File: config.mk
export PLATFORM = ihp-sg13g2
export DESIGN_NAME = issue_hazard_ctrl
export DESIGN_NICKNAME = d
export VERILOG_FILES = /design/src/rtl/issue_hazard_ctrl.sv
export SDC_FILE = /design/constraint.sdc
export NUM_CORES = 1
export LEC_CHECK = 0
export BUFFER_PORTS_ARGS = -buffer_cell sg13g2_buf_2
export CORE_UTILIZATION = 25
export CTS_BUF_LIST = sg13g2_buf_16
export CTS_CLUSTER_DIAMETER = 30
export CTS_CLUSTER_SIZE = 4
export DETAILED_ROUTE_END_ITERATION = 7
export PLACE_DENSITY = 0.45
export SLEW_MARGIN = 0
export SYNTH_ARGS = -nofsm -noshare
export SYNTH_HDL_FRONTEND = slang
export SYNTH_SLANG_ARGS = --single-unit
File: constraint.sdc
create_clock -name clk_i -period 6.72 [get_ports clk_i]
set_input_delay 1.344 -clock clk_i [delete_from_list [all_inputs] [get_ports clk_i]]
set_output_delay 1.344 -clock clk_i [all_outputs]
set_load 0.1 [all_outputs]
File: src/rtl/issue_hazard_ctrl.sv
// Issue/hazard controller: per-register outstanding-write scoreboard gating decode -> ID/EX.
// Define ISSUE_WB_BYPASS_EN to let a source issue in the same cycle as its final writeback.
module issue_hazard_ctrl #(
  parameter int REG_NUM       = 32,
  parameter int REG_IDX_WIDTH = 5,
  parameter int CNT_W         = 2,
  parameter int PERF_W        = 32
) (
  input  logic                     clk_i,
  input  logic                     rst_i,
  input  logic                     dec_valid_i,
  output logic                     dec_ready_o,
  input  logic [REG_IDX_WIDTH-1:0] dec_rs1_idx_i,
  input  logic                     dec_rs1_en_i,
  input  logic [REG_IDX_WIDTH-1:0] dec_rs2_idx_i,
  input  logic                     dec_rs2_en_i,
  input  logic [REG_IDX_WIDTH-1:0] dec_rd_idx_i,
  input  logic                     dec_rd_en_i,
  input  logic                     ex_ready_i,
  output logic                     issue_valid_o,
  input  logic                     flush_i,
  input  logic                     wb_valid_i,
  input  logic [REG_IDX_WIDTH-1:0] wb_rd_idx_i,
  output logic [5:0]               busy_cnt_o,
  output logic [PERF_W-1:0]        stall_cycles_o,
  output logic                     sb_err_o
);

  localparam logic [CNT_W-1:0] CNT_MAX = '1;
  localparam logic [CNT_W-1:0] CNT_ONE = CNT_W'(1);

  logic [CNT_W-1:0]  cnt_q [REG_NUM];
  logic [CNT_W-1:0]  cnt_d [REG_NUM];
  logic [PERF_W-1:0] stall_q, stall_d;
  logic              err_q, err_d;

  logic raw1, raw2, sat, hazard, fire, wb_err;

  always_comb begin
    raw1 = dec_rs1_en_i && (dec_rs1_idx_i != '0) && (cnt_q[dec_rs1_idx_i] != '0);
    raw2 = dec_rs2_en_i && (dec_rs2_idx_i != '0) && (cnt_q[dec_rs2_idx_i] != '0);
`ifdef ISSUE_WB_BYPASS_EN
    // The register file is write-through, so the last pending write can be consumed as it retires.
    if (wb_valid_i && (wb_rd_idx_i == dec_rs1_idx_i) && (cnt_q[dec_rs1_idx_i] == CNT_ONE))
      raw1 = 1'b0;
    if (wb_valid_i && (wb_rd_idx_i == dec_rs2_idx_i) && (cnt_q[dec_rs2_idx_i] == CNT_ONE))
      raw2 = 1'b0;
`endif
    sat    = dec_rd_en_i && (dec_rd_idx_i != '0) && (cnt_q[dec_rd_idx_i] == CNT_MAX);
    hazard = raw1 || raw2 || sat;
  end

  assign issue_valid_o = dec_valid_i && !flush_i && !hazard;
  assign dec_ready_o   = (ex_ready_i && !hazard) || flush_i;
  assign fire          = issue_valid_o && ex_ready_i;
  assign wb_err        = wb_valid_i && (wb_rd_idx_i != '0) && (cnt_q[wb_rd_idx_i] == '0);

  always_comb begin
    logic inc, dec;
    cnt_d[0] = '0;
    for (int r = 1; r < REG_NUM; r++) begin
      inc = fire && dec_rd_en_i && (dec_rd_idx_i == REG_IDX_WIDTH'(r));
      dec = wb_valid_i && (wb_rd_idx_i == REG_IDX_WIDTH'(r)) && (cnt_q[r] != '0);
      cnt_d[r] = cnt_q[r];
      if (inc && !dec)
        cnt_d[r] = cnt_q[r] + CNT_ONE;
      else if (dec && !inc)
        cnt_d[r] = cnt_q[r] - CNT_ONE;
    end
  end

  always_comb begin
    stall_d = stall_q;
    if (dec_valid_i && !flush_i && hazard && (stall_q != '1))
      stall_d = stall_q + PERF_W'(1);
    err_d = err_q || wb_err;
  end

  always_ff @(posedge clk_i or posedge rst_i) begin
    if (rst_i) begin
      for (int r = 0; r < REG_NUM; r++) cnt_q[r] <= '0;
      stall_q <= '0;
      err_q   <= 1'b0;
    end else begin
      for (int r = 0; r < REG_NUM; r++) cnt_q[r] <= cnt_d[r];
      stall_q <= stall_d;
      err_q   <= err_d;
    end
  end

  always_comb begin
    busy_cnt_o = '0;
    for (int r = 1; r < REG_NUM; r++)
      if (cnt_q[r] != '0) busy_cnt_o = busy_cnt_o + 6'd1;
  end

  assign stall_cycles_o = stall_q;
  assign sb_err_o       = err_q;

endmodule

**Word-level counts from Yosys, hierarchy flattened**

Index checks and enable logic that the tools add are counted.

- Bits of input ports: 29
- Flip-flop bits (word level): 95
- Output and inout bits: 41

- Reductions and logical operators: 307
- Multiplexer cells: 105
- Order comparisons: 4
- Equal/unequal tests: 64
- Bitwise logic cells: 4
- Add/subtract/negate cells: 93

Operators with widths:

| kind | count |
|---|---|
| $add 6x1->6 const B | 30 |
| $mux 6 | 30 |
| $logic_and 1x1->1 | 170 |
| $eq 5x5->1 const B | 32 |
| $mux 2 | 70 |
| $reduce_bool 2->1 | 64 |
| $eq 5x4->1 const B | 16 |
| $logic_not 1->1 | 64 |
| $add 2x1->2 const B | 31 |
| $sub 2x1->2 const B | 31 |
| $bmux 2 s5 | 4 |
| $eq 5x3->1 const B | 8 |
| $add 32x1->32 const B | 1 |
| $ne 32x32->1 const B | 1 |
| $ge 6x6->1 const B | 4 |
| $not 5->6 | 4 |
| $eq 5x2->1 const B | 4 |
| $reduce_bool 5->1 | 4 |
| $eq 5x1->1 const B | 2 |
| $logic_or 1x1->1 | 4 |
| $eq 2x2->1 const B | 1 |
| $logic_not 2->1 | 1 |
| $mux 1 | 1 |

**Logic depth before layout (Yosys ltp)**

Gate-level depths: netlist (run 1).

- Depth after elaboration: 62
- Gate-level depth with buffers: 21
- Mapped depth without buffers: 17

**Worst setup path after synthesis (run 1)**

Ideal clock, no wire load.

- Path type: reg-to-output
- Start: register cnt_q[61] (netlist bit)
- End: output busy_cnt_o[3]
- Slack: 1.343 ns
- Cell stages (with the launch flop): 20
- Data arrival time: 4.033 ns
- Cell sequence: dfrbpq_1 > buf_8 > nor2_2 > xnor2_1 > xnor2_1 > xnor2_1 > mux2_1 > a221oi_1 > xor2_1 > xnor2_1 > xnor2_1 > buf_4 > xnor2_1 > xnor2_1 > xor2_1 > xnor2_1 > mux2_2 > o21ai_1 > mux2_1 > xnor2_1

- Cells in the longest elaborated chain, start to end: 62

RTL lines:

| what | RTL line | text |
|---|---|---|
| start: declaration | 32 | `logic [CNT_W-1:0] cnt_q [REG_NUM];` |
| $reduce_bool 2->1 (*) | 94 | `if (cnt_q[r] != '0) busy_cnt_o = busy_cnt_o + 6'd1;` |
| $mux 1 (*) | 94 |  |
| $add 6x1->6 | 94 |  |
| $mux 6 (*) | 94 |  |
| $add 6x1->6 | 94 |  |
| $mux 6 (*) | 94 |  |
| $add 6x1->6 | 94 |  |
| $mux 6 (*) | 94 |  |
| [... 46 more ...] | -- |  |
| $add 6x1->6 | 94 |  |
| $mux 6 (*) | 94 |  |
| $add 6x1->6 | 94 |  |
| $mux 6 (*) | 94 |  |
| $add 6x1->6 | 94 |  |
| $mux 6 (*) | 94 |  |
| $add 6x1->6 | 94 |  |
| $mux 6 (*) | 94 |  |
| end: declaration | 24 | `output logic [5:0] busy_cnt_o,` |

Mark *: on every way between the ends. The rest lies on a longest branch, timed or not.

**Worst setup path after layout (run 1)**

- Start: register cnt_q[60] (netlist bit)
- End: output busy_cnt_o[3]

Same word-level chain as after synthesis.

==> results.cfg, run 1 <==
[cells_and_area]
fin_util = 0.274
fillers = 4103
drive_gt1_frac = 0.0799
diodes = 0
nets = 1194
stdcell_area_um2 = 16200
area_delta_synth_final_pct = 7.83

[critical_path]
end_kind = output pin
cp_slowest_cell = xnor2_1
crit_type = reg -> out
required_ps = 5380
crit_path_start_kind = register
rrSetupSlack_ps = 3710
cp_cell_sequence = nor2_2, xnor2_1, xnor2_1, xnor2_1, mux2_1, a221oi_1, xor2_1, xnor2_1, xnor2_1, xnor2_1, xnor2_1, xor2_1, xnor2_1, mux2_2, o21ai_1, mux2_1, xnor2_1, buf_2
crit_top_cell = xnor2_1
crit_arrival_ps = 4620
timing.rr.end = cnt_q[7]
crit_fanout = 7
cp_slowest_stage_delay_ps = 410
r2r.worst_path.cells = 14
r2r-start = cnt_q[56]

[cts]
cts_tree = done
insertion_delay_ps = 220
postCtsHoldBufs = 0
clk_pin_slew_ps = 30
cts_setup_buffers = 0
h-tree-depth = 4
numClockSinks = 95
cts_buffer_depth = 2
root_buffer = buf_16
cts_resized = 0
cts-buffers-inserted = 17

[routing]
drt_iter0_markers = 334
routed-wl-metal3_um = 15600
dr.pass1.iters = 5
avgViaCountPerCell = 6.59
metal2_length_um = 19300
vias = 7674
ant_nets = 0
drt-total-wl_um = 35700
drc = 0
avgRoutedWirePerCell_um = 30.7
wl_metal4_um = 773

[yosys]
synth_area_leaders = dfrbpq_1 (31%), xnor2_1 (10%), mux4_1 (7.6%)
syn_area_um2 = 15000
yosysSeqAreaShare = 0.310
syn_nets = 1130
ys_top_cells_by_count = nand2_1 (155), xnor2_1 (107), dfrbpq_1 (95), o21ai_1 (88), nor2_1 (87)
synth-simple-area-share = 0.259
synth-seq-cells = 95
syn_avg_cell_area_um2 = 13.6
synthMuxAreaShare = 0.0979
yosysTopAreaCell = dfrbpq_1
synth-compound-area-share = 0.148
synth_comb_area_leader = simple AND/OR/NAND/NOR gates
synth_most_common_cell = nand2_1
yosysWarnings = 1
synth_xor_area_frac = 0.123
synth_top_cell_area_share = 0.310
synthDistinctLibCells = 35
synth_ff_type = dfrbpq_1
syn_inst = 1101

[job]
cap_violations = 0

[timing]
fin_ws_ps = 759
hold_viol_final = 0
maxSlewViolCount = 0
finalClockSkew_ps = 7.58
relSlewSlack = 0.777
finalCritPeriodShare = 0.887
setup_tns_ps = 0
fin_crit_ps = 5960
final-setup-viol-count = 0
drv_fanout = 1
rsz0062_at_grt = no
clock.fmax_mhz = 168
worstMarginPinSlew_ps = 558

[global_routing]
grt.overflow.total = 0
grtUsageTotal = 0.0595
grt_pass1_wl_um = 53800
grt_max_degree = 17
grt_pass1_vias = 7675
antenna_found_initial = 0

[floorplanning]
num_rows = 64
die_w_um = 280
core_um2 = 59200
die_h_um = 280
io_pins = 70
initial_utilization = 0.254
nWellTaps = 0
die-area_um2 = 78500

[power]
finalPower_mw = 2.19
worst_ir_drop_vdd_v = 0.00518
p_per_area_nw_per_um2 = 135
p_leak_nw = 2740

[placement]
post-place-ws_ps = 957
place_congestion = 0.459
placed_area_um2 = 15400
dp_hpwl_um = 29600
place.port_buffers = 68

[status]
violations = fanout limit
status = complete, but fails checks

[min_path]
min_path_type = reg -> reg
min_from = stall_cycles_o[5]
hold_path_end = stall_cycles_o[5]
min_path_cells = 1
## worst max path at each step
stage / endpoint / slack, ps / start
after floorplan: busy_cnt_o[3] / 1340 / cnt_q[61]
after global placement: busy_cnt_o[3] / 1070 / cnt_q[60]
after detailed placement: busy_cnt_o[3] / 960 / cnt_q[60]
after CTS: busy_cnt_o[3] / 720 / cnt_q[60]
after global routing: busy_cnt_o[3] / 320 / cnt_q[60]
final: busy_cnt_o[3] / 760 / cnt_q[60]
## stage by stage
step	hold slack (ps)	instances
2_1_floorplan	292	1101
4_1_cts	290	1164
3_5_place_dp	282	1146
5_1_grt	301	1164
6_report	285	1164
3_3_place_gp	283	1146
## layer usage
layer / track usage / share of wire / vias up
Metal5: 0 / 0.00034 / -
Metal4: 0.00104 / 0.022 / 6
Metal3: 0.0979 / 0.44 / 122
Metal2: 0.143 / 0.54 / 3543
Metal1: - / - / 4003
## cells by family after synthesis
family | after synthesis
buf+inv | 140
flops | 95
simple gates | 463
other cells | 1
compound gates | 227
mux | 48
xor+xnor | 127
## power breakdown
group          total [mW]  internal (mW)  switching [mW]
logic               0.821          0.285           0.536
clock network       0.542          0.365           0.175
registers           0.825          0.802          0.0227
total                2.19           1.45           0.733
## worst max-delay path: cells and delay by family (launching register included)
kind,cells,cell delay (ps)
muxes,3,600
xor gates and xnor gates,11,2820
DFF,1,220
buffers and inverters,1,230
and+or+nand+nor,1,150
AOI/OAI and AO/OA,2,380
## state kept, by name, indices dropped and copies added (netlist names)
register and cells:
sb_err_o 1, stall_cycles_o 32, cnt_q 62
## area by class of cell
class | count | area, um2 | share of cell area
Tie cell | 1 | 7.26 | 0.000448
Timing Repair Buffer | 108 | 907 | 0.0560
Clock inverter | 1 | 5.44 | 0.000336
Sequential cell | 95 | 4650 | 0.287
Multi-Input combinational cell | 865 | 9440 | 0.582
Clock buffer | 17 | 771 | 0.0476
Inverter | 77 | 419 | 0.0259
## cell usage in the layout (no fill, tap or decap), types with 15 or more instances in the layout
cell and n:
a21oi_1 83, a221oi_1 15, a22oi_1 36, and2_1 40, buf_1 40, buf_16 17, buf_2 68, dfrbpq_1 95
inv_1 78, mux2_1 17, mux4_1 30, nand2_1 155, nand3_1 35, nor2_1 87, nor2b_1 23, nor3_1 51
nor4_1 15, o21ai_1 88, xnor2_1 107, xor2_1 20
Power figures use the tool's default switching activity.
==> run 2: changes to the inputs <==
Settings changed: CTS_BUF_LIST sg13g2_buf_16 to unset.
==> results.cfg, run 2 (same netlist as run 1, synthesis figures left out) <==
[status]
status = complete, but fails checks
violations = fanout limit

[routing]
avgViaCountPerCell = 6.59
dr.pass1.iters = 5
vias = 7665
metal2_length_um = 19500
routed-wl-metal3_um = 15600
wl_metal4_um = 710
avgRoutedWirePerCell_um = 30.7
drt_iter0_markers = 350
drt-total-wl_um = 35700
drc = 0
ant_nets = 0

[power]
p_per_area_nw_per_um2 = 135
finalPower_mw = 2.18
p_leak_nw = 2740
worst_ir_drop_vdd_v = 0.00518

[timing]
fin_crit_ps = 6050
finalClockSkew_ps = 5.23
rsz0062_at_grt = no
clock.fmax_mhz = 165
drv_fanout = 1
maxSlewViolCount = 0
whs_ps = 286
fin_ws_ps = 673
final-setup-viol-count = 0
finalCritPeriodShare = 0.900
hold_viol_final = 0
worstMarginPinSlew_ps = 559
setup_tns_ps = 0
relSlewSlack = 0.777

[placement]
dp_hpwl_um = 29600
place_congestion = 0.459
place.port_buffers = 68
post-place-ws_ps = 957
placed_area_um2 = 15400

[floorplanning]
io_pins = 70
num_rows = 64
nWellTaps = 0
die-area_um2 = 78500
die_w_um = 280
core_um2 = 59200
initial_utilization = 0.254
die_h_um = 280

[global_routing]
antenna_found_initial = 0
grt_pass1_wl_um = 53900
grt_max_degree = 17
grtUsageTotal = 0.0596
grt_pass1_vias = 7678
grt.overflow.total = 0

[cells_and_area]
nets = 1194
top_register = cnt_q
largest_reg_flops = 62
layout_common_cells = nand2_1 (155), xnor2_1 (107), dfrbpq_1 (95)
drive_gt1_frac = 0.0799
area_delta_synth_final_pct = 7.68
diodes = 0
stdcell_area_um2 = 16200
layout_commonest_cell = nand2_1

[cts]
cts-buffers-inserted = 17
cts_resized = 0
clk_pin_slew_ps = 30
h-tree-depth = 4
postCtsHoldBufs = 0
cts_tree = done
cts_setup_buffers = 0
cts_buffer_depth = 2
root_buffer = buf_8
insertion_delay_ps = 300
numClockSinks = 95

[critical_path]
crit_path_start_kind = register
cp_top_family = XOR/XNOR gates
cp_slowest_cell = xnor2_1
cp_cell_sequence = nor2_2, xnor2_1, xnor2_1, xnor2_1, mux2_1, a221oi_1, xor2_1, xnor2_1, xnor2_1, xnor2_1, xnor2_1, xor2_1, xnor2_1, mux2_2, o21ai_1, mux2_1, xnor2_1, buf_2
required_ps = 5380
cp_slowest_stage_delay_ps = 410
crit_arrival_ps = 4700
crit_fanout = 8
crit_top_cell = xnor2_1
crit_type = reg -> out
end_kind = output pin
crit_buf_inv = 1

[min_path]
min_path_type = reg -> reg

[job]
cap_violations = 0
-- run 2: cell types whose count changed in the layout (fill, tap and decap cells not counted) --
cell | previous run | this run
buf_8 | 0 | 1
buf_16 | 17 | 16
-- run 2: layer usage --
metal / vias up / global-route usage / share of wire
Metal1: 4002 / - / -
Metal3: 114 / 0.0971 / 0.44
Metal5: - / 0 / 0
Metal4: 0 / 0.00104 / 0.020
Metal2: 3549 / 0.145 / 0.54
-- run 2: worst paths after layout --
| kind | start | endpoint | slack, ps | cells after the start |
|---|---|---|---|---|
| setup / recovery | cnt_q[50] | busy_cnt_o[3] | 670 | 18 |
| min in group asynchronous | rst_i | stall_cycles_o[5] | 1380 | 2 |
| hold reg to reg | stall_cycles_o[5] | stall_cycles_o[5] | 290 | 1 |
| hold / removal | stall_cycles_o[5] | stall_cycles_o[5] | 290 | 1 |
| max in group asynchronous | rst_i | cnt_q[26] | 4220 | 6 |
| setup reg to reg | cnt_q[56] | cnt_q[7] | 3720 | 14 |
-- run 2: cell type report --
cell class,count,area (um2)
tie cells,1,7.26
inverters,77,419
clock buffers,17,749
flip-flops and latches,95,4650
clock inverters,1,5.44
fillers,4105,43000
repair buffers,108,907
multi-input cells,865,9440
-- run 2: power breakdown --
group / switching [mW] / internal, mW
Clock: 0.175 / 0.357
Combinational: 0.535 / 0.285
Sequential: 0.0228 / 0.801
-- run 2: per-stage QoR --
stage                      util  cells
final                     0.273   1164
after floorplan               -   1101
after global routing      0.273   1164
after CTS                 0.273   1164
after global placement    0.260   1146
after detailed placement  0.260   1146
==> run 3: changes to the inputs <==
Settings changed: REMOVE_ABC_BUFFERS set to 1.
==> results.cfg, run 3 (same netlist as run 1, synthesis figures left out) <==
[status]
status = complete, but fails checks
violations = fanout limit

[critical_path]
cp_cell_sequence = nor2_2, xnor2_1, xnor2_1, xnor2_1, mux2_1, a221oi_1, xor2_1, xnor2_1, xnor2_1, xnor2_1, xnor2_1, xor2_1, xnor2_1, mux2_2, o21ai_1, mux2_1, xnor2_1, buf_2
crit_top_cell = xnor2_1
crit_arrival_ps = 4830
cp_slowest_stage_delay_ps = 410
rrSetupSlack_ps = 3780
crit_type = reg -> out
r2r.worst_path.cells = 14
end_kind = output pin
cp_slowest_cell = xnor2_1
crit_path_start_kind = register
r2r-start = cnt_q[56]
timing.rr.end = cnt_q[7]
required_ps = 5380
crit_fanout = 8

[global_routing]
grt_pass1_wl_um = 55300
grt_max_degree = 17
grtUsageTotal = 0.0623
grt.overflow.total = 0
antenna_found_initial = 0
grt_pass1_vias = 7751

[placement]
dp.cells = 1146
dp_hpwl_um = 30600
place_congestion = 0.455
place.port_buffers = 68

[timing]
whs_ps = 290
final-setup-viol-count = 0
worstMarginPinSlew_ps = 552
relSlewSlack = 0.780
rsz0062_at_grt = no
setup_tns_ps = 0
clock.fmax_mhz = 162
hold_viol_final = 0
fin_crit_ps = 6170
maxSlewViolCount = 0
finalCritPeriodShare = 0.918
drv_fanout = 1
finalClockSkew_ps = 6.20

[power]
worst_ir_drop_vdd_v = 0.00297
finalPower_mw = 2.21
p_per_area_nw_per_um2 = 136
p_leak_nw = 2740

[routing]
drt-total-wl_um = 37400
ant_nets = 0
drt_iter0_markers = 424
avgViaCountPerCell = 6.60
wl_metal4_um = 721
drc = 0
dr.pass1.iters = 5
metal2_length_um = 18800
vias = 7684
avgRoutedWirePerCell_um = 32.2
top_layer = Metal4
routed-wl-metal3_um = 17900

[cts]
cts_tree = done
cts_resized = 0
clk_pin_slew_ps = 30
cts_buffer_depth = 2
cts-buffers-inserted = 17
root_buffer = buf_8
numClockSinks = 95
h-tree-depth = 4
postCtsHoldBufs = 0
insertion_delay_ps = 310
cts_setup_buffers = 0

[cells_and_area]
layout_commonest_cell = nand2_1
diodes = 0
stdcell_count = 1164
drive_gt1_frac = 0.0799
fillers = 4119
area_delta_synth_final_pct = 7.68
nets = 1194
layout_common_cells = nand2_1 (155), xnor2_1 (107), dfrbpq_1 (95)
top_register = cnt_q
largest_reg_flops = 62

[floorplanning]
core_um2 = 59200
initial_utilization = 0.254
die_w_um = 280
num_rows = 64
die_h_um = 280
die-area_um2 = 78500
io_pins = 70
nWellTaps = 0

[job]
cap_violations = 0

[min_path]
hold_path_end = stall_cycles_o[10]
min_path_cells = 1
min_from = stall_cycles_o[10]
min_path_type = reg -> reg
run 3: cell counts in the layout (fill, tap and decap cells not counted):
Identical to the previous run, type by type.
run 3: worst max-delay path, delay by kind of cell (launching register included):
| kind | cells | cell delay [ps] |
|---|---|---|
| xor gates and xnor gates | 11 | 2890 |
| muxes | 3 | 590 |
| AOI/OAI and AO/OA | 2 | 390 |
| buffers and inverters | 1 | 230 |
| DFF | 1 | 220 |
| and+or+nand+nor | 1 | 180 |
run 3: worst max path at each step:
| stage | startpoint | cells after the start | endpoint | slack, ps |
|---|---|---|---|---|
| final | cnt_q[50] | 18 | busy_cnt_o[3] | 550 |
| after global routing | cnt_q[50] | 18 | busy_cnt_o[3] | 170 |
| after CTS | cnt_q[50] | 18 | busy_cnt_o[3] | 560 |
| after detailed placement | cnt_q[50] | 18 | busy_cnt_o[3] | 930 |
| after global placement | cnt_q[50] | 18 | busy_cnt_o[3] | 1060 |
| after floorplan | cnt_q[52] | 17 | busy_cnt_o[3] | 1110 |
run 3: routing by layer:
metal,up-vias,GRT usage
Metal5,-,0
Metal4,0,0.000384
Metal3,111,0.109
Metal1,3998,-
Metal2,3575,0.143
run 3: area by class of cell:
type | count | area (um2) | area share
multi-input combinational | 865 | 9440 | 0.583
sequential | 95 | 4650 | 0.288
timing repair buffer | 108 | 907 | 0.0561
clock buffer | 17 | 749 | 0.0463
inverter | 77 | 419 | 0.0259
tie | 1 | 7.26 | 0.000449
clock inverter | 1 | 5.44 | 0.000336
run 3: report_power, final:
| group | internal [mW] | switching [mW] |
|---|---|---|
| Clock | 0.357 | 0.182 |
| Sequential | 0.801 | 0.0240 |
| Combinational | 0.285 | 0.554 |
| Total | 1.44 | 0.760 |
run 3: per-stage QoR:
step	area [um2]	util	setup WS (ps)
6_report	16200	0.273	549
4_1_cts	16200	0.273	561
5_1_grt	16200	0.273	167
3_5_place_dp	15400	0.260	934
2_1_floorplan	14500	-	1110
3_3_place_gp	15400	0.260	1060
